<file path="src/rtl/cdc_pkg.sv">
// -----------------------------------------------------------------------------
// cdc_pkg
// Shared types and helpers for the source-side CDC transfer arbiter.
//   cdc_xfer_state_e : controller state (IDLE = may grant, WAIT = transfer
//                      outstanding, waiting for the toggled acknowledge)
//   id_width()       : width of a requester index, never less than one bit
// -----------------------------------------------------------------------------
package cdc_pkg;

    typedef enum logic {
        IDLE,
        WAIT
    } cdc_xfer_state_e;

    function automatic int unsigned id_width(input int unsigned n);
        return (n > 1) ? $clog2(n) : 1;
    endfunction

endpackage

</file>
<file path="src/rtl/cdc_sync.sv">
// -----------------------------------------------------------------------------
// cdc_sync
// Multi-flop synchronizer for signals arriving from another clock domain.
// The reset is synchronous and active-low so it can share the local reset tree.
//   clk_i   : destination-domain clock
//   rst_n_i : synchronous active-low reset, clears every stage
//   d_i     : asynchronous input
//   q_o     : d_i delayed by STAGE flops
// -----------------------------------------------------------------------------
module cdc_sync #(
    parameter int unsigned STAGE      = 2,
    parameter int unsigned DATA_WIDTH = 1
) (
    input  logic                  clk_i,
    input  logic                  rst_n_i,
    input  logic [DATA_WIDTH-1:0] d_i,
    output logic [DATA_WIDTH-1:0] q_o
);

    logic [DATA_WIDTH-1:0] sync_q [STAGE];

    always_ff @(posedge clk_i) begin
        if (!rst_n_i) begin
            for (int unsigned i = 0; i < STAGE; i++) begin
                sync_q[i] <= '0;
            end
        end else begin
            sync_q[0] <= d_i;
            for (int unsigned i = 1; i < STAGE; i++) begin
                sync_q[i] <= sync_q[i-1];
            end
        end
    end

    assign q_o = sync_q[STAGE-1];

endmodule

</file>
<file path="src/rtl/cdc_xfer_arb.sv">
// -----------------------------------------------------------------------------
// cdc_xfer_arb
// Source-side controller sharing one 2-phase bundled-data CDC channel between
// N_REQ requesters. A round-robin arbiter picks one requester, its word is
// captured into a holding register, xfer_req_o is toggled, and no further
// grant is made until the destination's toggled acknowledge (synchronized
// here) matches the request level again.
//
// Ports
//   clk_i        : source-domain clock
//   rst_i        : synchronous active-high reset
//   req_valid_i  : per-requester valid
//   req_ready_o  : per-requester ready, one-hot or zero
//   req_dat_i    : flattened payloads, requester k at [k*DATA_WIDTH +: DATA_WIDTH]
//   xfer_req_o   : registered request toggle to the destination
//   xfer_ack_i   : asynchronous acknowledge toggle from the destination
//   xfer_dat_o   : registered held payload
//   xfer_id_o    : registered index of the granted requester
//   busy_o       : high while a transfer is outstanding
//   done_o       : one-cycle pulse when the acknowledge is seen
//   err_o        : sticky protocol error (acknowledge moved while idle)
// -----------------------------------------------------------------------------
module cdc_xfer_arb
    import cdc_pkg::*;
#(
    parameter  int unsigned N_REQ      = 2,
    parameter  int unsigned DATA_WIDTH = 32,
    parameter  int unsigned STAGE      = 2,
    localparam int unsigned ID_WIDTH   = id_width(N_REQ)
) (
    input  logic                        clk_i,
    input  logic                        rst_i,
    input  logic [N_REQ-1:0]            req_valid_i,
    output logic [N_REQ-1:0]            req_ready_o,
    input  logic [N_REQ*DATA_WIDTH-1:0] req_dat_i,
    output logic                        xfer_req_o,
    input  logic                        xfer_ack_i,
    output logic [DATA_WIDTH-1:0]       xfer_dat_o,
    output logic [ID_WIDTH-1:0]         xfer_id_o,
    output logic                        busy_o,
    output logic                        done_o,
    output logic                        err_o
);

    // One extra bit so ptr + offset can exceed N_REQ-1 before wrapping.
    localparam int unsigned CW = ID_WIDTH + 1;

    cdc_xfer_state_e     state_q;
    cdc_xfer_state_e     state_d;
    logic [ID_WIDTH-1:0] ptr_q;
    logic [ID_WIDTH-1:0] ptr_next;

    logic                ack_s;
    logic                ack_pend;

    logic [CW-1:0]       cand;
    logic                grant_vld;
    logic [ID_WIDTH-1:0] grant_idx;
    logic [DATA_WIDTH-1:0] grant_dat;
    logic                capture;

    // -------------------------------------------------------------------------
    // Acknowledge synchronizer
    // -------------------------------------------------------------------------
    cdc_sync #(
        .STAGE      (STAGE),
        .DATA_WIDTH (1)
    ) u_ack_sync (
        .clk_i   (clk_i),
        .rst_n_i (~rst_i),
        .d_i     (xfer_ack_i),
        .q_o     (ack_s)
    );

    assign ack_pend = (ack_s != xfer_req_o);

    // -------------------------------------------------------------------------
    // Round-robin arbiter: walk the requesters starting at ptr_q, wrapping
    // modulo N_REQ, and take the first valid one. ptr_q < N_REQ always, so a
    // single conditional subtract is enough for the wrap.
    // -------------------------------------------------------------------------
    always_comb begin
        grant_vld = 1'b0;
        grant_idx = '0;
        cand      = '0;
        for (int unsigned i = 0; i < N_REQ; i++) begin
            cand = {1'b0, ptr_q} + CW'(i);
            if (cand >= CW'(N_REQ)) begin
                cand = cand - CW'(N_REQ);
            end
            if (!grant_vld && req_valid_i[cand[ID_WIDTH-1:0]]) begin
                grant_vld = 1'b1;
                grant_idx = cand[ID_WIDTH-1:0];
            end
        end
    end

    always_comb begin
        grant_dat = '0;
        for (int unsigned k = 0; k < N_REQ; k++) begin
            if (grant_idx == ID_WIDTH'(k)) begin
                grant_dat = req_dat_i[k*DATA_WIDTH +: DATA_WIDTH];
            end
        end
    end

    assign ptr_next = (grant_idx == ID_WIDTH'(N_REQ - 1)) ? '0 : grant_idx + 1'b1;

    // -------------------------------------------------------------------------
    // Controller FSM
    // -------------------------------------------------------------------------
    always_ff @(posedge clk_i) begin
        if (rst_i) begin
            state_q <= IDLE;
        end else begin
            state_q <= state_d;
        end
    end

    always_comb begin
        state_d     = state_q;
        req_ready_o = '0;
        capture     = 1'b0;
        busy_o      = 1'b0;
        done_o      = 1'b0;
        unique case (state_q)
            IDLE: begin
                // A mismatched acknowledge while idle blocks all grants until
                // it returns to the request level.
                if (grant_vld && !ack_pend) begin
                    req_ready_o = N_REQ'(1) << grant_idx;
                    capture     = 1'b1;
                    state_d     = WAIT;
                end
            end
            WAIT: begin
                busy_o = 1'b1;
                if (!ack_pend) begin
                    done_o  = 1'b1;
                    state_d = IDLE;
                end
            end
        endcase
    end

    // -------------------------------------------------------------------------
    // Holding register, request toggle, pointer and error flag
    // -------------------------------------------------------------------------
    always_ff @(posedge clk_i) begin
        if (rst_i) begin
            xfer_req_o <= 1'b0;
            xfer_dat_o <= '0;
            xfer_id_o  <= '0;
            ptr_q      <= '0;
            err_o      <= 1'b0;
        end else begin
            if (capture) begin
                xfer_req_o <= ~xfer_req_o;
                xfer_dat_o <= grant_dat;
                xfer_id_o  <= grant_idx;
                ptr_q      <= ptr_next;
            end
            // xfer_req_o only moves on the edge that enters WAIT, so a pending
            // acknowledge observed in IDLE can only come from ack_s changing.
            if (state_q == IDLE && ack_pend) begin
                err_o <= 1'b1;
            end
        end
    end

endmodule

</file>
<file path="config.mk">
export PLATFORM = ihp-sg13g2
export DESIGN_NAME = cdc_xfer_arb
export DESIGN_NICKNAME = d
export VERILOG_FILES = /design/src/rtl/cdc_pkg.sv /design/src/rtl/cdc_sync.sv /design/src/rtl/cdc_xfer_arb.sv
export SDC_FILE = /design/constraint.sdc
export NUM_CORES = 1
export LEC_CHECK = 0
export ABC_AREA = 1
export BUFFER_PORTS_ARGS = -buffer_cell sg13g2_buf_2
export CORE_ASPECT_RATIO = 0.5
export CORE_MARGIN = 25
export CORE_UTILIZATION = 54
export DETAILED_ROUTE_END_ITERATION = 16
export PLACE_DENSITY_LB_ADDON = 0.3
export SYNTH_ARGS = -nofsm -noshare
export SYNTH_HDL_FRONTEND = slang
export SYNTH_HIERARCHICAL = 1
export SYNTH_SLANG_ARGS = --single-unit
</file>
<file path="constraint.sdc">
create_clock -name clk_i -period 2.3 [get_ports clk_i]
set_input_delay 0 -clock clk_i [delete_from_list [all_inputs] [get_ports clk_i]]
set_output_delay 0 -clock clk_i [all_outputs]
set_load 0.02 [all_outputs]
</file>
Yosys cells after proc, flatten, opt, wreduce, memory -nomap -nowiden
Memories as Yosys holds them, arrays and structs flattened.
Cells that the tools add are included.
{ "totals": {"n_memories": 1, "word_cells": 51, "inputBits": 69, "ramBits": 2, "out_inout_bits": 39, "reg_bits": 37} }
{ "memory_table": {"columns": ["name", "words", "width", "read_ports", "rd_ports_with_merged_regs", "wr", "line_no", "source"], "rows": [
  ["u_ack_sync.sync_q", 2, 1, 2, 0, 2, "cdc_sync.sv:20", "logic [DATA_WIDTH-1:0] sync_q [STAGE];"]
]} }
{ "classes": {"reduce_logical": 5, "n_addsub": 4, "n_lt_le_gt_ge": 4, "shift": 1, "n_eq_ne": 1, "bitwise": 4, "n_mux": 25} }
{ "op_table": {"columns": ["cell", "count"], "rows": [
  ["32-bit 2-to-1 mux", 1],
  ["1-bit 2-to-1 mux", 21],
  ["1-bit by 2-bit less-than comparator with 1-bit output, second input constant", 2],
  ["2-bit 2-to-1 mux", 2],
  ["1-bit logical AND", 3],
  ["1-bit by 1-bit adder with 2-bit output, second input constant", 1],
  ["1-bit by 2-bit greater-or-equal comparator with 1-bit output, second input constant", 1],
  ["2-bit greater-or-equal comparator, second input constant", 1],
  ["1-bit zero test", 2],
  ["1-bit NOT", 2],
  ["1-bit bitwise OR", 2],
  ["1-bit case mux with 2 select lines", 1],
  ["1-bit by 1-bit << shifter with 2-bit output, first input constant", 1],
  ["1-bit subtractor, second input constant", 2],
  ["1-bit adder, second input constant", 1],
  ["1-bit inequality test", 1]
]} }

Depth between registers and ports, before layout
Gate-level depths: netlist of the first run.
{ "logic_depth": {"word_depth": 11, "depth_mapped": 8, "mapped_depth_nobuf": 7} }

Modules after synthesis
The synthesis of the first run kept the hierarchy.
{ "modules_own_cells": {"columns": ["mod", "cells_each", "area_each_um2", "n_inst", "seq_area_each_um2"], "rows": [
  ["cdc_xfer_arb", 343, 4084.2, 1, 1812.6],
  ["cdc_sync", 7, 139.7, 1, 98.0]
]} }

Least setup slack after synthesis of the first run
OpenSTA, ideal clock, no wires.
{ "synth_timing": {"path_type": "register to register", "from": "reg xfer_req_o", "to": "reg xfer_dat_o[10]", "slack_ns": 1.357, "arrival_ns": 0.823, "n_path_buf": 1, "path_stages_with_launch": 7, "required_time_ns": 2.180, "period_less_slack_ns": 0.943, "setup_time_ns": 0.120, "cell_sequence": "dfrbpq_1 -> xnor2_1 -> nand2_2 -> buf_1 -> nand2_1 -> nand2_1 -> nor2_1"} }
{ "synth_via": {"elab_chain_cells": 5} }
{ "synth_lines": {"columns": ["item", "line_no", "source"], "rows": [
  ["start: declaration", "cdc_xfer_arb.sv:36", "output logic xfer_req_o,"],
  ["start signal: assignment", "cdc_xfer_arb.sv:158", "xfer_req_o <= ~xfer_req_o;"],
  ["1-bit inequality test", "cdc_xfer_arb.sv:75", "assign ack_pend = (ack_s != xfer_req_o);"],
  ["1-bit zero test", null, null],
  ["1-bit logical AND", "cdc_xfer_arb.sv:130", "if (grant_vld && !ack_pend) begin"],
  ["1-bit 2-to-1 mux", "cdc_xfer_arb.sv:130", null],
  ["1-bit 2-to-1 mux", "cdc_xfer_arb.sv:126", "unique case (state_q)"],
  ["end signal: assignment", "cdc_xfer_arb.sv:159", "xfer_dat_o <= grant_dat;"],
  ["end: declaration", "cdc_xfer_arb.sv:38", "output logic [DATA_WIDTH-1:0] xfer_dat_o,"]
]} }
Every way passes these cells.
A chain may end at the register's enable or synchronous reset.

Final worst setup path of the first run
{ "layout_timing": {"from": "reg ptr_q", "to": "out req_ready_o[0]"} }
{ "layout_via": {"elab_chain_cells": 11, "word_cells_on_any_way": 21, "cone_classes": "add/sub (3); order compare (2); shift (1); mux (12); reduce/logical (3)"} }
{ "layout_lines": {"columns": ["item", "line_no", "source"], "rows": [
  ["start: declaration", "cdc_xfer_arb.sv:50", "logic [ID_WIDTH-1:0] ptr_q;"],
  ["start signal: assignment", "cdc_xfer_arb.sv:161", "ptr_q <= ptr_next;"],
  ["1-bit by 2-bit greater-or-equal comparator with 1-bit output or 1-bit subtractor (tied branches)", "cdc_xfer_arb.sv:88, cdc_xfer_arb.sv:89", null],
  ["1-bit 2-to-1 mux", "cdc_xfer_arb.sv:88", "if (cand >= CW'(N_REQ)) begin"],
  ["1-bit 2-to-1 mux (not written as such) (2 in a row)", "cdc_xfer_arb.sv:91", "if (!grant_vld && req_valid_i[cand[ID_WIDTH-1:0]]) begin"],
  ["1-bit 2-to-1 mux", "cdc_xfer_arb.sv:91", null],
  ["1-bit zero test", "cdc_xfer_arb.sv:91", null],
  ["1-bit logical AND", "cdc_xfer_arb.sv:91", null],
  ["1-bit 2-to-1 mux", "cdc_xfer_arb.sv:91", null],
  ["1-bit by 1-bit << shifter with 2-bit output or 1-bit logical AND (tied branches)", "cdc_xfer_arb.sv:131, cdc_xfer_arb.sv:130", null],
  ["2-bit 2-to-1 mux *", "cdc_xfer_arb.sv:130", null],
  ["2-bit 2-to-1 mux *", "cdc_xfer_arb.sv:126", null],
  ["end: declaration", "cdc_xfer_arb.sv:34", "output logic [N_REQ-1:0] req_ready_o,"]
]} }
Every way passes the cells marked *; elsewhere a longest branch is shown, timed or not. The select of a mux whose other input is x is not followed.

==> out/results.ini, run 1 <==
[critical_path]
path_cells=inv_1 -> nand2_1 -> nand2_2 -> buf_1 -> nand3_1 -> inv_1 -> buf_2
crit_path_frequent_cell=inv_1
arrival_ps=1300
end_kind=primary output
criticalPathCategory=flop to primary output
crit_fanout=8
crit_path_start_kind=flop
slowest_delay_ps=220
r2r-end=xfer_dat_o[7]
r2r.worst_path.cells=8
required_ps=2300
r2r_start=xfer_req_o
slowest_stage=nand2_1
reg2reg_setup_slack_ps=1010

[final_layout]
final_core_util_pct=75.0
area_growth_pct=33.5
layout.cells.non_filler=512
drive_above_1_share_pct=23.6
num-nets-final=582
n_antenna_cell=0
fillers=423

[sta]
drv_fanout=0
finalSetupTns_ps=0
rsz0062_at_grt=false
fin_crit_sh_pct=56.5
finalCriticalPeriod_ps=1300
final.setup.worst_slack_ps=1000
fin_skew_ps=3.59
finalHoldViolCount=0
clock.fmax_mhz=769
slew_viol_final=0
tightest_slew_ps=247
setup_violations=0
relSlewSlack_pct=90.1

[min_path]
hold_path_end=xfer_dat_o[16]
worstHoldPathCells=5
hp-class=input port to flop
hold_start=req_dat_i[16]

[clock_tree]
cts-buffers-inserted=9
postCtsSetupRepairBufs=0
tritoncts=built
cts.sinks=39
clk_path_buf_depth=2
path_clk_slew_ps=40
cts_root_buf=buf_4
clk_latency_ps=220
cts_htree_levels=3

[global_routing]
grt_pass1_vias=2469
grt_max_degree=9
antenna_found_initial=0
grt_first_pass_wirelength_mm=15.2
grt_overflow=0
globalRouteTotalUtil_pct=6.89

[place]
numPortBuffers=107
gp_congestion=0.583
placed_cells=500
place_ws_ps=1000
dp_hpwl_mm=8.36

[routing]
drc_errors=0
wl_metal2_mm=5.45
dr_wl_metal4_um=175
maxUsedRoutingLayer=Metal4
first_iter_violations=151
avgRoutedWirePerCell_um=19.5
vias_per_cell=4.63
route.metal3.wl_mm=4.37
dr.pass1.iters=4
vias=2372
ant_nets=0
postRouteWirelength_mm=9.99

[synthesis]
synth-seq-cells=39
syn_area_um2=4220
synth_flop_cell=dfrbpq_1
synth.distinct_cells=13
yosysSeqAreaShare_pct=45.2
synth.area.top_cells=dfrbpq_1 45%, nand2_1 23%, nor2_1 12%
synth_top_area_share_pct=45.2
postSynthCellCount=350
yosys_warnings=4
yosys.area.top_type=dfrbpq_1
yosysMostFrequentCell=nand2_1
syn_area_per_cell_um2=12.1
synth_common_cells=133 x nand2_1, 68 x nor2_1, 41 x inv_1

[die]
core_area_um2=7520
num_io_pins=108
die_x_um=175
die_h_um=113
start_util_pct=56.2
die_area_um2=19700
placementRows=16
nWellTaps=0

[power_and_ir_drop]
p_leak_uw=0.135
ir_worst_vdd_uv=7880
power_uw=1970
power_density_nw_per_um2=350

[outcome]
status=completed

[run]
cap_violations=0

[worst max-delay path by stage]
stage	start	endpoint	slack, ps	cells after the start
5_1_grt	ptr_q	xfer_dat_o[2]	800	9
3_3_place_gp	ptr_q	xfer_dat_o[0]	1020	9
2_1_floorplan	xfer_req_o	xfer_dat_o[10]	1360	6
4_1_cts	ptr_q	req_ready_o[0]	990	7
3_5_place_dp	ptr_q	xfer_dat_o[0]	1000	9
6_report	ptr_q	req_ready_o[0]	1000	7
[routing by layer]
metal	track usage, %	vias to the layer above
Metal5	0	-
Metal4	0	0
Metal3	11.2	35
Metal2	17.1	982
Metal1	-	1355
[final cells by class]
class | count | area, µm² | share of cell area, %
tie | 39 | 283 | 5.02
multi-input combinational | 247 | 1890 | 33.5
clock inverter | 1 | 5.44 | 0.0965
sequential | 39 | 1910 | 33.9
inverter | 42 | 230 | 4.08
timing repair buffer | 135 | 1190 | 21.1
clock buffer | 9 | 131 | 2.32
[flip-flops by register name, summed over array words and instances, names as in the netlist]
signal / flops
xfer_dat_o: 32
err_o: 1
u_ack_sync/sync_q: 2
ptr_q: 1
state_q: 1
xfer_id_o: 1
xfer_req_o: 1
[through the flow]
| step | hold slack (ps) | area, µm² |
|---|---|---|
| after floorplan | 52.7 | 4490 |
| after detailed placement | 149 | 5470 |
| final | 28.1 | 5640 |
| after global routing | 12.6 | 5640 |
| after global placement | 146 | 5470 |
| after CTS | 13.8 | 5640 |
[logic make-up (layout without fill, tap and decap cells)]
| family | after synthesis | in the layout | share of synthesized area [%] |
|---|---|---|---|
| xor+xnor | 1 | 1 | 0.344 |
| compound gates | 6 | 6 | 1.29 |
| buf+inv | 62 | 187 | 9.71 |
| other cells | 2 | 39 | 0.344 |
| flops | 39 | 39 | 45.2 |
| simple gates | 240 | 240 | 43.1 |
[worst max-delay path: cells and delay by family, from the launching register on]
| family | cells | cell delay (ps) |
|---|---|---|
| and+or+nand+nor | 3 | 490 |
| DFF | 1 | 190 |
| buffers and inverters | 4 | 410 |
[power breakdown]
group          internal [µW]  switching [µW]
clock network            145             152
registers               1080            37.3
logic                    216             340
[timing repair]
item,4_1_cts,5_1_grt
endpoints found under the hold margin,6,0
gates resized for setup,0,0
hold buffers,2,0
[cell usage in the layout (no fill, tap or decap), drive strengths merged]
master,count
inv,43
dlygate4sd3,2
a21oi,6
tiehi,39
buf,142
nand2,137
dfrbpq,39
nand3,35
xnor2,1
nor2,68
(Power assumes the default switching activity.)
==> run 2, diff against run 1 <==
- CORE_UTILIZATION: 54 -> 45
- clock period: 2.3 -> 1.1 ns (I/O delays scaled with it)
==> run 2 against run 1 <==
Compared with the run above:
- sequential power is 110% higher
- non-clock buffer count grew 8
- register-to-register slack worse by 910 ps
- clock skew about the same
- final area is 1.8% higher
- clock power grew 110%
- largest power group unchanged
==> out/results.ini, run 2 (same netlist as run 1, synthesis figures left out) <==
[final_layout]
area_growth_pct=36.0
drive_above_1_share_pct=25.8  ; +2.1 points
largest_reg_flops=32  ; unchanged
n_antenna_cell=0  ; unchanged
layout_commonest_cell=nand2_1
regMostFlops=xfer_dat_o
reg.largest.list=xfer_dat_o (32), u_ack_sync/sync_q (2)
layout_common_cells=133 x nand2_1, 116 x buf_2, 68 x nor2_1
num-nets-final=590  ; +1.4%

[sta]
rsz0062_at_grt=false
setup_violations=0  ; unchanged
hold_ws_ps=33.9  ; +5.88 ps
fin_skew_ps=3.98  ; +0.387 ps
drv_fanout=0  ; unchanged
slew_viol_final=0  ; unchanged
relSlewSlack_pct=93.4  ; +3.2 points
clock.fmax_mhz=1000
finalHoldViolCount=0  ; unchanged
fin_crit_sh_pct=90.7
tightest_slew_ps=166  ; -80.8 ps
finalSetupTns_ps=0  ; unchanged
finalCriticalPeriod_ps=998

[power_and_ir_drop]
ir_worst_vdd_uv=29300  ; +270%
power_density_nw_per_um2=727  ; +110%
power_uw=4180  ; +110%
p_leak_uw=0.212  ; +57%

[routing]
first_iter_violations=123  ; -19%
route.metal3.wl_mm=4.35  ; -0.37%
postRouteWirelength_mm=10.0  ; about the same
vias_per_cell=4.57  ; -1.4%
wl_metal2_mm=5.56  ; +2.0%
avgRoutedWirePerCell_um=19.2  ; -1.4%
dr_wl_metal4_um=89  ; -49%
dr.pass1.iters=4  ; unchanged
vias=2375  ; +0.13%
ant_nets=0  ; unchanged
drc_errors=0  ; unchanged

[clock_tree]
tritoncts=built
clk_path_buf_depth=2  ; unchanged
cts_htree_levels=3  ; unchanged
clk_latency_ps=220  ; about the same
cts-buffers-inserted=9  ; unchanged
cts_root_buf=buf_4
path_clk_slew_ps=40  ; about the same
cts.sinks=39  ; unchanged

[place]
numPortBuffers=107  ; unchanged
gp_congestion=0.568  ; -2.6%
dp_hpwl_mm=8.44  ; +0.94%

[critical_path]
arrival_ps=1100  ; -200 ps
required_ps=1200  ; -1100 ps
end_kind=flop
crit_path_start_kind=flop
criticalPathCategory=flop to flop
crit_fanout=8  ; unchanged

[run]
cap_violations=0  ; unchanged

[die]
die_area_um2=22200  ; +12%
die_x_um=187  ; +6.8%
core_area_um2=8760  ; +17%
num_io_pins=108  ; unchanged
placementRows=17  ; +1
nWellTaps=0  ; unchanged
start_util_pct=48.2  ; -8.0 points
die_h_um=119  ; +5.3%

[global_routing]
grt_pass1_vias=2416  ; -2.1%
grt_first_pass_wirelength_mm=15.1  ; -0.67%
grt_max_degree=9  ; unchanged
antenna_found_initial=0  ; unchanged
globalRouteTotalUtil_pct=6.11  ; -0.78 points
grt_overflow=0  ; unchanged

[min_path]
hp-class=input port to flop

[outcome]
status=completed

-- run 2: changes by cell type in the layout (fill, tap and decap cells not counted), sizes merged --
| cell | previous run | this run |
|---|---|---|
| buf | 142 | 150 |
-- run 2: report_power, final --
part	internal, µW	switching, µW	total, µW
registers	2270	80.7	2350
clock network	302	306	609
logic	504	717	1220
total	3070	1100	4180
-- run 2: metal layers --
layer	global-route usage, %	vias to the layer above	share of wire, %
Metal1	-	1372	-
Metal2	14.9	984	56
Metal3	10.1	19	43
Metal4	0	0	0.89
Metal5	0	-	0
-- run 2: worst paths after layout --
path                      startpoint                      end  slack (ps)  cells after the start
max                            ptr_q           xfer_dat_o[16]         100                      8
min                    req_dat_i[17]           xfer_dat_o[17]          30                      5
max reg2reg                    ptr_q           xfer_dat_o[16]         100                      8
min reg2reg  u_ack_sync/sync_q[0][0]  u_ack_sync/sync_q[0][1]         250                      2
-- run 2: cell type report --
cell class,instances,area (µm²)
fillers,509,3020
flip-flops and latches,39,1910
multi-input cells,247,1890
clock buffers,9,131
inverters,42,230
tie cells,39,283
repair buffers,143,1300
clock inverters,1,5.44
-- run 2: critical path: stages, from the launching register on --
cell and delay [ps]:
dfrbpq_1 190, inv_1 40, nand2_1 60, buf_2 150, buf_1 180, nand3_1 110
nand2_1 60, nor2_1 40, nor2_1 50
-- run 2: through the flow --
step                std cells  cell area, µm²  util, %  worst slack [ps]
global placement          506            5560     63.5               133
global route              520            5740     65.6              2.97
floorplan                 387            4490        -               157
CTS                       518            5730     65.4              82.2
finish                    520            5740     65.6               102
detailed placement        506            5560     63.5               105
-- run 2: repair_timing --
action | in CTS | in global routing
setup buffers | 0 | 2
resized for setup | 0 | 1
endpoints found under the hold margin | 6 | 0
setup endpoints to repair | 0 | 7
hold buffers | 2 | 0
